`src/rtl/mac_operand_feeder.sv`:
```
// Operand feeder: queues (a,b) pairs and streams one vector of them into a MAC.
// Latency: acc_clr one cycle after start accept; issue registered one cycle after pop; done one cycle after the DONE state.
// Backpressure: in_ready = !full; RUN stalls (zero operands, mac_en=0) while the FIFO is empty.
module mac_operand_feeder #(
  parameter int DEPTH = 4,
  parameter int LEN_W = 8
) (
  input  logic             clk,
  input  logic             rst_n,
  input  logic             in_valid,
  output logic             in_ready,
  input  logic [7:0]       in_a,
  input  logic [7:0]       in_b,
  input  logic             start,
  input  logic [LEN_W-1:0] vec_len,
  input  logic             abort,
  output logic [7:0]       a_out,
  output logic [7:0]       b_out,
  output logic             mac_en,
  output logic             acc_clr,
  output logic             busy,
  output logic             done,
  output logic [LEN_W-1:0] count
);

  localparam int AW = (DEPTH > 1) ? $clog2(DEPTH) : 1;

  typedef enum logic [1:0] {
    S_IDLE  = 2'd0,
    S_CLEAR = 2'd1,
    S_RUN   = 2'd2,
    S_DONE  = 2'd3
  } state_t;

  state_t           r_state;
  state_t           w_state_nxt;

  // Operand-pair storage; {a,b} packed per entry.
  logic [15:0]      r_mem [DEPTH];
  logic [AW-1:0]    r_wr_ptr;
  logic [AW-1:0]    r_rd_ptr;
  logic             r_full;
  logic             r_empty;

  logic [7:0]       r_a;
  logic [7:0]       r_b;
  logic             r_mac_en;
  logic             r_acc_clr;
  logic             r_done;
  logic [LEN_W-1:0] r_remaining;
  logic [LEN_W-1:0] r_count;

  logic             w_push;
  logic             w_pop;
  logic             w_accept;
  logic [AW-1:0]    w_wr_ptr_inc;
  logic [AW-1:0]    w_rd_ptr_inc;
  logic [15:0]      w_head;

  // A push or pop on an aborting edge is dropped: the abort flushes the queue.
  assign w_push       = in_valid && !r_full && !abort;
  assign w_pop        = (r_state == S_RUN) && !r_empty && !abort;
  assign w_accept     = (r_state == S_IDLE) && start && !abort;
  assign w_wr_ptr_inc = r_wr_ptr + 1'b1;
  assign w_rd_ptr_inc = r_rd_ptr + 1'b1;
  assign w_head       = r_mem[r_rd_ptr];

  assign in_ready = !r_full;
  assign busy     = (r_state != S_IDLE);
  assign a_out    = r_a;
  assign b_out    = r_b;
  assign mac_en   = r_mac_en;
  assign acc_clr  = r_acc_clr;
  assign done     = r_done;
  assign count    = r_count;

  // State register.
  always_ff @(posedge clk or negedge rst_n) begin
    if (!rst_n) r_state <= S_IDLE;
    else        r_state <= w_state_nxt;
  end

  // Next-state logic; abort overrides every transition.
  always_comb begin
    w_state_nxt = r_state;
    case (r_state)
      S_IDLE:  if (start) w_state_nxt = (vec_len != '0) ? S_CLEAR : S_DONE;
      S_CLEAR: w_state_nxt = S_RUN;
      S_RUN:   if (w_pop && (r_remaining == LEN_W'(1))) w_state_nxt = S_DONE;
      S_DONE:  w_state_nxt = S_IDLE;
      default: w_state_nxt = S_IDLE;
    endcase
    if (abort) w_state_nxt = S_IDLE;
  end

  // FIFO storage write; contents need no reset since the flags gate reads.
  always_ff @(posedge clk) begin
    if (w_push) r_mem[r_wr_ptr] <= {in_a, in_b};
  end

  // FIFO pointers and flags; simultaneous push and pop leave the flags as they are.
  always_ff @(posedge clk or negedge rst_n) begin
    if (!rst_n) begin
      r_wr_ptr <= '0;
      r_rd_ptr <= '0;
      r_empty  <= 1'b1;
      r_full   <= 1'b0;
    end else if (abort) begin
      r_wr_ptr <= '0;
      r_rd_ptr <= '0;
      r_empty  <= 1'b1;
      r_full   <= 1'b0;
    end else begin
      case ({w_push, w_pop})
        2'b10: begin
          r_wr_ptr <= w_wr_ptr_inc;
          r_empty  <= 1'b0;
          r_full   <= (w_wr_ptr_inc == r_rd_ptr);
        end
        2'b01: begin
          r_rd_ptr <= w_rd_ptr_inc;
          r_full   <= 1'b0;
          r_empty  <= (w_rd_ptr_inc == r_wr_ptr);
        end
        2'b11: begin
          r_wr_ptr <= w_wr_ptr_inc;
          r_rd_ptr <= w_rd_ptr_inc;
        end
        default: ;
      endcase
    end
  end

  // Registered MAC-facing outputs, vector length tracking and issue count.
  always_ff @(posedge clk or negedge rst_n) begin
    if (!rst_n) begin
      r_a         <= '0;
      r_b         <= '0;
      r_mac_en    <= 1'b0;
      r_acc_clr   <= 1'b0;
      r_done      <= 1'b0;
      r_remaining <= '0;
      r_count     <= '0;
    end else begin
      r_mac_en  <= w_pop;
      r_a       <= w_pop ? w_head[15:8] : 8'd0;
      r_b       <= w_pop ? w_head[7:0]  : 8'd0;
      r_acc_clr <= (w_state_nxt == S_CLEAR);
      r_done    <= (r_state == S_DONE) && !abort;
      if (w_accept) begin
        r_remaining <= vec_len;
        r_count     <= '0;
      end else if (w_pop) begin
        r_remaining <= r_remaining - 1'b1;
        r_count     <= r_count + 1'b1;
      end
    end
  end

endmodule

```
`config.mk`:
```
export PLATFORM = asap7
export DESIGN_NAME = mac_operand_feeder
export DESIGN_NICKNAME = d
export VERILOG_FILES = /design/src/rtl/mac_operand_feeder.sv
export SDC_FILE = /design/constraint.sdc
export NUM_CORES = 1
export LEC_CHECK = 0
export ABC_CLOCK_PERIOD_IN_PS = 708
export BUFFER_PORTS_ARGS = -buffer_cell BUFx3_ASAP7_75t_R
export CAP_MARGIN = 20
export CORE_AREA = 2.5 2.5 16.1 16.3
export CORNER = TC
export CTS_CLUSTER_DIAMETER = 30
export DETAILED_ROUTE_END_ITERATION = 6
export DIE_AREA = 0 0 18.6 18.8
export PLACE_DENSITY = 0.58
export SKIP_CTS_REPAIR_TIMING = 1
export SYNTH_ARGS = -nofsm -noshare
export SYNTH_HDL_FRONTEND = slang
export SYNTH_SLANG_ARGS = --single-unit
```
`constraint.sdc`:
```
# times in ps, capacitances in fF
create_clock -name clk -period 708 [get_ports clk]
set_input_delay 35.4 -clock clk [delete_from_list [all_inputs] [get_ports clk]]
set_output_delay 35.4 -clock clk [all_outputs]
set_load 1 [all_outputs]
```
`asap7_excerpts/config.mk`:
```
# Excerpt of asap7/config.mk
# The design's config.mk overrides what is set with ?=.
export DONT_USE_CELLS          = *x1p*_ASAP7* *xp*_ASAP7*
export DONT_USE_CELLS          += SDF* ICG*
export PLACE_DENSITY ?= 0.60
export MIN_ROUTING_LAYER       ?= M2
export MIN_CLK_ROUTING_LAYER   ?= M4
export MAX_ROUTING_LAYER       ?= M7
```
`asap7_excerpts/tech.lef`:
```
# Excerpt of asap7/lef/asap7_tech_1x_201209.lef
LAYER M2
  TYPE ROUTING ;
  DIRECTION HORIZONTAL ;
  WIDTH 0.018 ;
  PITCH 0.045 0.036 ;
END M2
LAYER M3
  TYPE ROUTING ;
  DIRECTION VERTICAL ;
  PITCH 0.036 ;
  WIDTH 0.018 ;
END M3
LAYER M4
  TYPE ROUTING ;
  DIRECTION HORIZONTAL ;
  PITCH 0.048 ;
  WIDTH 0.024 ;
END M4
LAYER M5
  TYPE ROUTING ;
  DIRECTION VERTICAL ;
  PITCH 0.048 ;
  WIDTH 0.024 ;
END M5
LAYER M6
  TYPE ROUTING ;
  DIRECTION HORIZONTAL ;
  PITCH 0.064 ;
  WIDTH 0.032 ;
END M6
LAYER M7
  TYPE ROUTING ;
  DIRECTION VERTICAL ;
  PITCH 0.064 ;
  WIDTH 0.032 ;
  TYPE ROUTING ;
  DIRECTION VERTICAL ;
END M7
# Excerpt of asap7/lef/asap7sc7p5t_28_R_1x_220121a.lef
SITE asap7sc7p5t
  CLASS CORE ;
  SIZE 0.054 BY 0.270 ;
END asap7sc7p5t
```
`asap7_excerpts/setRC.tcl`:
```
# Excerpt of asap7/setRC.tcl
# kohm/um and fF/um, for estimates until the routed wires are extracted.
set_layer_rc -layer M2 -resistance 4.62311E-02 -capacitance 1.84542E-01
set_layer_rc -layer M3 -resistance 3.63251E-02 -capacitance 1.53955E-01
set_layer_rc -layer M4 -resistance 2.03083E-02 -capacitance 1.89434E-01
set_layer_rc -layer M5 -resistance 1.93005E-02 -capacitance 1.71593E-01
set_layer_rc -layer M6 -resistance 1.18619E-02 -capacitance 1.76146E-01
set_layer_rc -layer M7 -resistance 1.25311E-02 -capacitance 1.47030E-01
set_wire_rc -signal -resistance 3.23151E-02 -capacitance 1.73323E-01
set_wire_rc -clock -resistance 5.13971E-02 -capacitance 1.44549E-01
```
`asap7_excerpts/cells.lib`:
```
/* An excerpt, not the whole library; the values are those that the flow read. It holds, for a
   selection of cell families, the type with the most total area after synthesis of run 1. It also
   covers part of the worst setup path after layout of run 1. Delay tables are given for some arcs
   of that path. All files have the units and conditions of the first. Everything else is left out.
   */
/* asap7/lib/NLDM/asap7sc7p5t_INVBUF_RVT_TT_nldm_220122.lib.gz */
library (asap7sc7p5t_INVBUF_RVT_TT_nldm_211120) {
  delay_model : table_lookup;
  capacitive_load_unit (1,ff);
  leakage_power_unit : "1pW";
  time_unit : "1ps";
  voltage_unit : "1V";
  nom_temperature : 25;
  nom_voltage : 0.7;
  operating_conditions (PVT_0P7V_25C) {
    process : 1;
    temperature : 25;
    voltage : 0.7;
  }
  lu_table_template (delay_template_7x7_x1) {
    variable_1 : input_net_transition;
    variable_2 : total_output_net_capacitance;
  }
  cell (BUFx3_ASAP7_75t_R) {
    area : 0.08748;
    pin (Y) {
      direction : output;
      function : "A";
      timing () {
        related_pin : "A";
        timing_sense : positive_unate;
        timing_type : combinational;
        cell_rise (delay_template_7x7_x1) {
          index_1 ("5, 10, 20, 40, 80, 160, 320");
          index_2 ("1.44, 2.88, 5.76, 11.52, 23.04, 46.08, 92.16");
          values ( \
            "15.3359, 17.743, 21.9643, 29.8402, 45.2127, 75.7325, 136.685", \
            "17.108, 19.5031, 23.7218, 31.6066, 46.9681, 77.5072, 138.462", \
            "20.3993, 22.7706, 26.961, 34.7612, 50.1283, 80.6707, 141.619", \
            "25.6271, 28.069, 32.3295, 40.228, 55.5787, 85.9752, 146.954", \
            "32.6833, 35.2581, 39.5581, 47.4627, 62.842, 93.3083, 154.336", \
            "41.9449, 44.8229, 49.3642, 57.2867, 72.6131, 103.187, 164.469", \
            "53.6869, 56.99, 62.0785, 70.2437, 85.4655, 115.86, 176.886" \
          );
        }
      }
    }
    pin (A) {
      direction : input;
      capacitance : 0.62959;
      rise_capacitance : 0.62959;
      fall_capacitance : 0.629566;
    }
  }
}
/* asap7/lib/NLDM/asap7sc7p5t_OA_RVT_TT_nldm_211120.lib.gz */
library (asap7sc7p5t_OA_RVT_TT_nldm_211120) {
  lu_table_template (delay_template_7x7_x1) {
    variable_1 : input_net_transition;
    variable_2 : total_output_net_capacitance;
  }
  cell (OA21x2_ASAP7_75t_R) {
    area : 0.10206;
    leakage_power () {
      value : 177.822;
    }
    pin (Y) {
      direction : output;
      function : "(A1 * B) + (A2 * B)";
      timing () {
        related_pin : "A1";
        timing_sense : positive_unate;
        timing_type : combinational;
        cell_rise (delay_template_7x7_x1) {
          index_1 ("5, 10, 20, 40, 80, 160, 320");
          index_2 ("1.44, 2.88, 5.76, 11.52, 23.04, 46.08, 92.16");
          values ( \
            "21.0349, 24.7127, 31.0961, 42.888, 65.8592, 111.526, 202.702", \
            "22.5516, 26.2269, 32.6024, 44.4034, 67.3865, 113.053, 204.213", \
            "25.8528, 29.4723, 35.859, 47.6353, 70.6087, 116.278, 207.46", \
            "31.4207, 35.1185, 41.488, 53.3278, 76.3307, 122.024, 213.208", \
            "39.0918, 42.889, 49.3248, 61.2205, 84.3366, 130.022, 221.215", \
            "49.5126, 53.5061, 60.0619, 71.9549, 95.0135, 140.977, 232.102", \
            "62.9081, 67.4055, 74.4146, 86.3333, 109.276, 155.125, 246.276" \
          );
        }
      }
    }
    pin (A1) {
      direction : input;
      capacitance : 0.554684;
      rise_capacitance : 0.547145;
      fall_capacitance : 0.554684;
    }
    pin (A2) {
      direction : input;
      capacitance : 0.584891;
      rise_capacitance : 0.583924;
      fall_capacitance : 0.584891;
    }
    pin (B) {
      direction : input;
      capacitance : 0.572654;
      rise_capacitance : 0.572654;
      fall_capacitance : 0.565111;
    }
  }
}
/* asap7/lib/NLDM/asap7sc7p5t_SEQ_RVT_TT_nldm_220123.lib */
library (asap7sc7p5t_SEQ_RVT_TT_nldm_220123) {
  cell (DFFHQNx1_ASAP7_75t_R) {
    area : 0.2916;
    leakage_power () {
      value : 229.737;
    }
    pin (QN) {
      direction : output;
      function : "IQN";
    }
    pin (CLK) {
      direction : input;
      capacitance : 0.474736;
      rise_capacitance : 0.474467;
      fall_capacitance : 0.474736;
    }
    pin (D) {
      direction : input;
      capacitance : 0.558822;
      rise_capacitance : 0.558822;
      fall_capacitance : 0.555706;
    }
    ff (IQN,IQNN) {
      clocked_on : "CLK";
      next_state : "!D";
    }
  }
}
/* asap7/lib/NLDM/asap7sc7p5t_SIMPLE_RVT_TT_nldm_211120.lib.gz */
library (asap7sc7p5t_SIMPLE_RVT_TT_nldm_211120) {
  cell (NAND2x1_ASAP7_75t_R) {
    area : 0.08748;
    leakage_power () {
      value : 91.2355;
    }
    pin (Y) {
      direction : output;
      function : "(!A) + (!B)";
    }
    pin (A) {
      direction : input;
      capacitance : 0.990183;
      rise_capacitance : 0.990183;
      fall_capacitance : 0.953971;
    }
    pin (B) {
      direction : input;
      capacitance : 0.990331;
      rise_capacitance : 0.988843;
      fall_capacitance : 0.990331;
    }
  }
}
```
### The excerpt's cells in the synthesized netlist of run 1

Instances and area:

| cell type | count | total area (µm²) |
|---|---|---|
| DFFHQNx1 | 64 | 18.662 |
| NAND2x1 | 87 | 7.611 |
| OA21x2 | 69 | 7.042 |
| BUFx3 | 8 | 0.700 |
| types not in the excerpt (32) | 301 | 38.243 |
| all cells | 529 | 72.258 |

### Cell delays on the worst setup path of the routed design of run 1

Loads are pin plus wire capacitance. Wire resistance can move a delay away from a plain table lookup.

| start of the path | value |
|---|---|
| kind | reg-to-reg |
| launch clock arrival | 67.1 ps |

Arcs:

| cell type | arc | edges | wire delay to the input (ps) | slew at the input (ps) | output load (fF) | arc delay (ps) | output arrival (ps) |
|---|---|---|---|---|---|---|---|
| DFFASRHQNx1 | CLK to QN | rise to rise | 0.0 | 30.8 | 28.01 | 175.4 | 242.5 |
| BUFx3 | A to Y | rise to rise | 1.7 | 265.9 | 32.84 | 89.4 | 333.6 |
| OA211x2 | A1 to Y | rise to rise | 11.5 | 115.6 | 0.58 | 47.0 | 392.1 |
| OA21x2 | A1 to Y | rise to rise | 0.0 | 13.4 | 0.63 | 21.6 | 413.7 |

| end of the path | value |
|---|---|
| arrival time | 413.7 ps |
| data required time | 761.0 ps |
| path slack | 347.2 ps |

==> metrics.md, run 1 <==
| Metric | Value |
|---|---|
| Status | `complete, but fails checks` |
| Failing checks | `hold timing` |
| Setup violators final | `0` |
| Avg WL per Cell | `1.84 microns` |
| Seq/Total Area, Yosys | `0.484` |
| Port Buffers | `57` |
| CP Launch Type | `flip-flop` |
| TritonCTS clock tree | `done` |
| Slew @ Worst Pin | `273 ps` |
| Cells after DPL | `701` |
| Top cell type by total area after synthesis | `DFFHQNx1` |
| Final period util | `0.510` |
| Global-route wire length before repair | `around 2.2 mm` |
| Crit-path max cell delay | `approximately 180 ps` |
| Mean area per synthesized cell | `0.137 sq um` |
| Synthesized area | `72.3 sq um` |
| Via density | `roughly 6.4` |
| GP Congestion | `0.546` |
| Minimum clock period | `361 ps` |
| CP max-delay cell | `DFFASRHQNx1` |
| Ratio of cells with drive above 1 in the final layout | `0.383` |
| Die H | `18.8 microns` |
| Hpwl dp | `about 950 microns` |
| Routed via count | `4849` |
| Total Power | `480 uW` |
| Max VDD drop | `0.00219 V` |
| Die Wd | `~19 microns` |
| M3 usage | `0.0943` |
| CP Cell Sequence | `BUFx3, OA211x2, OA21x2` |
| H-tree levels | `3` |
| Placed cell area | `~80 sq um` |
| Drt first pass iters | `3` |
| Final setup skew | `between 5 and 6 ps` |
| CP required | `761 ps` |
| DRC | `0` |
| CTS Root Cell | `BUFx4` |
| Initial drt markers | `between 80 and 90` |
| Cells after Synth | `529` |
| M2 Use GR | `0.106` |
| Top Usage Layer GRT | `M2` |
| Worst-path clk slew | `31 ps` |
| Clock buffer depth | `2` |
| Inserted Clock Buffers | `9` |
| Top-level I/O count | `58` |
| R2R setup slack | `347 ps` |
| Grt total ovfl | `0` |
| Crit Path Class | `reg2reg` |
| Final Cell Area | `85.4 sq um` |
| CP Data Arrival Time | `414 ps` |
| Core ar. | `183 sq um` |
| Final hold vios | `5` |
| P_leak | `roughly 0.07 uW` |
| Yosys top cell area share | `0.258` |
| Max-cap violations | `0` |
| Slew margin rel. | `0.146` |
| Worst skew pair latency | `68 ps` |
| Final Instance Count excl. Fillers | `760` |
| Layout area overhead | `18.2%` |
| RSZ-0062 raised after global routing | `false` |
| Hold crit path type | `in2async` |
| Total number of yosys warnings | `1` |
| Total global-route track usage | `0.0482` |
| F_max | `2.77 GHz` |
| Rows | `50` |
| M4 Use GR | `0.0223` |
| Crit path capture type | `flip-flop` |
| Post-route ant nets | `0` |
| Wirelength, routed | `1.40 mm` |
| Pins Over Slew Limit | `0` |
| Power Density | `5620 nW/um^2` |
| CP Max Fanout | `38` |
| Ant. Diodes | `0` |
| Seq cells post-synth | `107` |
| TritonCTS sink count | `between 100 and 150` |
| Fin Setup TNS | `0 ps` |
| Vias in the first global route | `4280` |
| Final #Nets | `~700` |
| Synth area leaders | `DFFHQNx1 26%, DFFASRHQNx1 23%, NAND2x1 11%, OA21x2 9.7%, OA211x2 5.6%` |
| Die area | `~350 sq um` |
| Hold Worst Slack | `-2.58 ps` |
| Initial Utilization | `0.395` |
| Cell variety after synth | `36` |
| Largest net degree at the start of global routing | `44` |
[synthesized netlist by cell type, drive strengths merged]
library cell / number
AND2: 12
AND3: 8
AND4: 2
AND5: 6
AO21: 23
AO22: 2
AO221: 3
AO31: 1
AO32: 3
AOI21: 2
AOI211: 2
BUF: 31
DFFASRHQN: 43
DFFHQN: 64
INV: 80
NAND2: 87
NAND3: 1
NOR2: 17
OA21: 69
OA211: 35
OA33: 1
OAI21: 6
OR2: 4
OR3: 7
OR4: 8
OR5: 4
TIEHI: 1
XNOR2: 6
XOR2: 1
[report_power, final]
group / internal [uW] / switching [uW]
combinational: 75.0 / 47.2
clock: 48.7 / 61.7
sequential: 215 / 32.5
[worst paths after layout]
| kind | from | endpoint | depth (start not counted) |
|---|---|---|---|
| worst min register to register | r_mem[1][8] | r_mem[1][8] | 2 |
| worst max-delay path | r_rd_ptr[0] | a_out[1] | 3 |
| min in group clk | in_a[0] | r_mem[1][8] | 3 |
| max in group asynchronous | rst_n | r_empty | 2 |
| worst min-delay path | rst_n | count[4] | 2 |
| worst max register to register | r_rd_ptr[0] | a_out[1] | 3 |
[stage by stage]
| stage | setup slack [ps] | util |
|---|---|---|
| after floorplan | 452 | - |
| after global routing | 340 | 0.467 |
| after detailed placement | 356 | 0.436 |
| after global placement | 361 | 0.436 |
| after CTS | 352 | 0.450 |
| final | 347 | 0.467 |
[cell usage in the layout (no fill, tap or decap), types with 4 or more instances in the layout]
cell type    count
NAND2x1         87
BUFx3           61
BUFx2           45
OR3x1            7
DFFHQNx1        64
DFFASRHQNx1     43
AND2x2          12
OR4x1            7
NOR2x1          17
OA21x2          69
OA211x2         35
AND5x1           6
INVx1           78
OR5x1            4
AND3x1           8
OAI21x1          6
BUFx4            9
AO21x1          22
XNOR2x2          6
TIEHIx1         43
[worst max-delay path, delay by kind of cell, from the launching register on]
family / cells / cell delay, ps
AOI/OAI and AO/OA: 2 / 69
buffers and inverters: 1 / 89
DFF: 1 / 175
[metal layers]
metal | part of all wire | wire (microns) | up-vias
M7 | 0 | 0 | -
M6 | 0 | 0 | 0
M5 | 0.029 | 41 | 0
M4 | 0.079 | 110 | 29
M3 | 0.48 | 665 | 189
M2 | 0.42 | 583 | 2676
M1 | - | - | 1955
[registers in the layout, summed over array words and instances (netlist names)]
signal / cells
done: 1
count: 8
r_state: 2
mac_en: 1
r_empty: 1
r_rd_ptr: 2
r_mem: 64
r_remaining: 8
acc_clr: 1
a_out: 8
r_full: 1
b_out: 8
r_wr_ptr: 2
[layout make-up]
type	count	area, sq um
Timing Repair Buffer	104	8.47
Multi-Input combinational cell	310	31.2
Clock buffer	13	1.71
Tie cell	43	1.88
Sequential cell	107	35.0
Clock inverter	3	0.744
Fill cell	937	97.6
Tap cell	100	2.92
Inverter	80	3.54
[cell families (layout without fill, tap and decap cells)]
logic type	count (synthesis)	in the layout	share of synthesized area
flops	107	107	0.484
xor+xnor	7	7	0.0155
compound gates	147	147	0.220
simple gates	156	156	0.197
other cells	1	43	0.000605
buf+inv	111	200	0.0839
No activity file was read; power rests on OpenSTA's default activity.
==> run 2: changes to the inputs <==
ABC_CLOCK_PERIOD_IN_PS = 338   (was 708)
clock period = 338 ps   (was 708 ps; I/O delays follow)
==> run 2 against run 1 <==
  * The run now ends clean
  * Clock skew about the same
  * Count of clock-buffer cells in the layout decreased by 2
  * Non-clock buffer count increased by 35
  * Wire length increased by 3.1%
  * Worst hold slack improved by 3.8 ps
  * Via count increased by 3.8%
  * Final cell count increased by 4.6%
  * Maximum frequency increased by 21%
  * Flip-flop and latch count unchanged
  * Global-route usage about the same
  * Utilization increased by 1.2 points
  * Critical endpoint is now r_rd_ptr[1]
  * Largest cell class unchanged
==> metrics.md, run 2 (synthesized netlist as in run 1, its figures left out) <==
| Metric | Value |
|---|---|
| RSZ-0062 raised after global routing | `false` |
| Commonest non-fill, non-tap cell in the layout | `NAND2x1` |
| Core ar. | `183 sq um (unchanged)` |
| Ant. Diodes | `0 (unchanged)` |
| Slew @ Worst Pin | `201 ps (-72.3 ps)` |
| P_leak | `0.0712 uW (+4.5%)` |
| Layout area overhead | `21.3%` |
| Clock buffer depth | `2 (unchanged)` |
| Crit path capture type | `flip-flop` |
| CTS Root Cell | `BUFx4` |
| Final setup skew | `5.61 ps (+0.0150 ps)` |
| R2R setup slack | `40 ps (-307 ps)` |
| TritonCTS clock tree | `done` |
| CP required | `394 ps (-367 ps)` |
| Hold crit path type | `in2reg` |
| Vias in the first global route | `4267 (-0.30%)` |
| Crit path buf inv count | `2 (+1)` |
| H-tree levels | `3 (unchanged)` |
| Fin Setup TNS | `0 ps (unchanged)` |
| Die Wd | `18.6 microns (unchanged)` |
| Critical path's top delay family | `flip-flops` |
| CP Data Arrival Time | `354 ps (-60 ps)` |
| CP Max Fanout | `28 (-26%)` |
| Via density | `6.33 (-0.77%)` |
| F_max | `3.36 GHz (+21%)` |
| Die area | `350 sq um (unchanged)` |
| Slew margin rel. | `0.372 (+0.226)` |
| TritonCTS sink count | `107 (unchanged)` |
| Minimum clock period | `298 ps (-62.8 ps)` |
| Largest Register | `r_mem` |
| Crit Path Class | `reg2reg` |
| Most frequent cells in the layout | `87 x NAND2x1, 78 x INVx1, 74 x BUFx2, 69 x OA21x2, 64 x DFFHQNx1` |
| Grt total ovfl | `0 (unchanged)` |
| Routed via count | `5033 (+3.8%)` |
| Final hold vios | `0 (-5)` |
| Post-route ant nets | `0 (unchanged)` |
| Final Cell Area | `87.6 sq um (+2.6%)` |
| Hpwl dp | `937 microns (-1.1%)` |
| Final #Nets | `719 (+5.1%)` |
| Worst Hold Launch | `vec_len[1]` |
| Top-level I/O count | `58 (unchanged)` |
| CP Cell Sequence | `INVx2, OR4x2, INVx3, AO221x1, OA21x2` |
| Pins Over Slew Limit | `0 (unchanged)` |
| Drt first pass iters | `3 (unchanged)` |
| CP max-delay cell | `DFFASRHQNx1` |
| Inserted Clock Buffers | `9 (unchanged)` |
| Die H | `18.8 microns (unchanged)` |
| Global-route wire length before repair | `2.17 mm (-0.46%)` |
| Placed cell area | `80.4 sq um (+0.77%)` |
| Power Density | `11400 nW/um^2 (+100%)` |
| GP Congestion | `0.578 (+5.9%)` |
| Hold Worst Slack | `1.17 ps (+3.75 ps)` |
| DRC | `0 (unchanged)` |
| Max-cap violations | `0 (unchanged)` |
| Ratio of cells with drive above 1 in the final layout | `0.414 (+0.0311)` |
| Worst skew pair latency | `68 ps (about the same)` |
| Crit-path max cell delay | `89 ps (-87 ps)` |
| Initial drt markers | `91 (+2.2%)` |
| Hold depth | `5` |
| Total global-route track usage | `0.0483 (+0.0000915)` |
| Wirelength, routed | `1.44 mm (+3.1%)` |
| Initial Utilization | `0.395 (unchanged)` |
| Max VDD drop | `0.00346 V (+58%)` |
| Worst-path clk slew | `33 ps (+2 ps)` |
| Max reg flops | `64 (unchanged)` |
| Worst r2r src | `r_state[0]` |
| CP Launch Type | `flip-flop` |
| Reg2reg path depth | `5 (+2)` |
| Setup violators final | `0 (unchanged)` |
| Destination of the worst hold path | `r_remaining[1]` |
| Largest net degree at the start of global routing | `55 (+25%)` |
| RR Endpoint | `r_rd_ptr[1]` |
| Avg WL per Cell | `1.82 microns (-1.4%)` |
| Port Buffers | `57 (unchanged)` |
| Rows | `50 (unchanged)` |
| Final period util | `0.882 (+0.372)` |
| Status | `finished, final reports clean` |
## run 2: cell count changes in the layout (fill, tap and decap cells not counted), sizes merged
cell     change
BUF         +33
CKINVDC      -1
INV          +3
## run 2: cell type report
cell class | instances | area [sq um]
tie | 43 | 1.88
timing repair buffer | 139 | 11.3
inverter | 80 | 3.54
sequential | 107 | 35.0
multi-input combinational | 310 | 31.2
tap | 100 | 2.92
fill | 958 | 95.3
clock buffer | 11 | 1.17
clock inverter | 5 | 0.714
## run 2: metrics by stage
step                total power (uW)  instances   util  setup slack, ps
global placement                 776        706  0.440             48.4
CTS                              977        722  0.450             41.8
detailed placement               779        706  0.440             43.0
global route                    1030        795  0.479             28.6
floorplan                        744        571      -             81.6
finish                           996        795  0.479             40.0
## run 2: tightest hold or removal path, cell delays in order
cell	delay [ps]
BUFx2	15
BUFx3	17
INVx1	7
AO32x1	21
AOI21x1	9
## run 2: metal layers
metal  part of all wire  GRT usage  vias to the layer above  wire (microns)
M1                    -          -                     2025               -
M2                 0.41      0.108                     2778             591
M3                 0.48     0.0935                      191             695
M4                0.078     0.0212                       37             113
M5                0.030     0.0129                        2              43
M6                    0          0                        0               0
M7                    0          0                        -               0
## run 2: report_power, final
part / switching, uW / internal (uW)
logic: 106 / 169
clock network: 135 / 71.5
registers: 64.7 / 449
## run 2: worst max-delay path by stage
stage | startpoint | endpoint | cells after the start
after detailed placement | r_state[0] | r_rd_ptr[1] | 5
after global placement | r_state[0] | r_rd_ptr[1] | 5
after floorplan | r_state[0] | r_rd_ptr[1] | 6
final | r_state[0] | r_rd_ptr[1] | 5
after CTS | r_state[0] | r_rd_ptr[1] | 5
after global routing | r_state[0] | r_rd_ptr[1] | 5
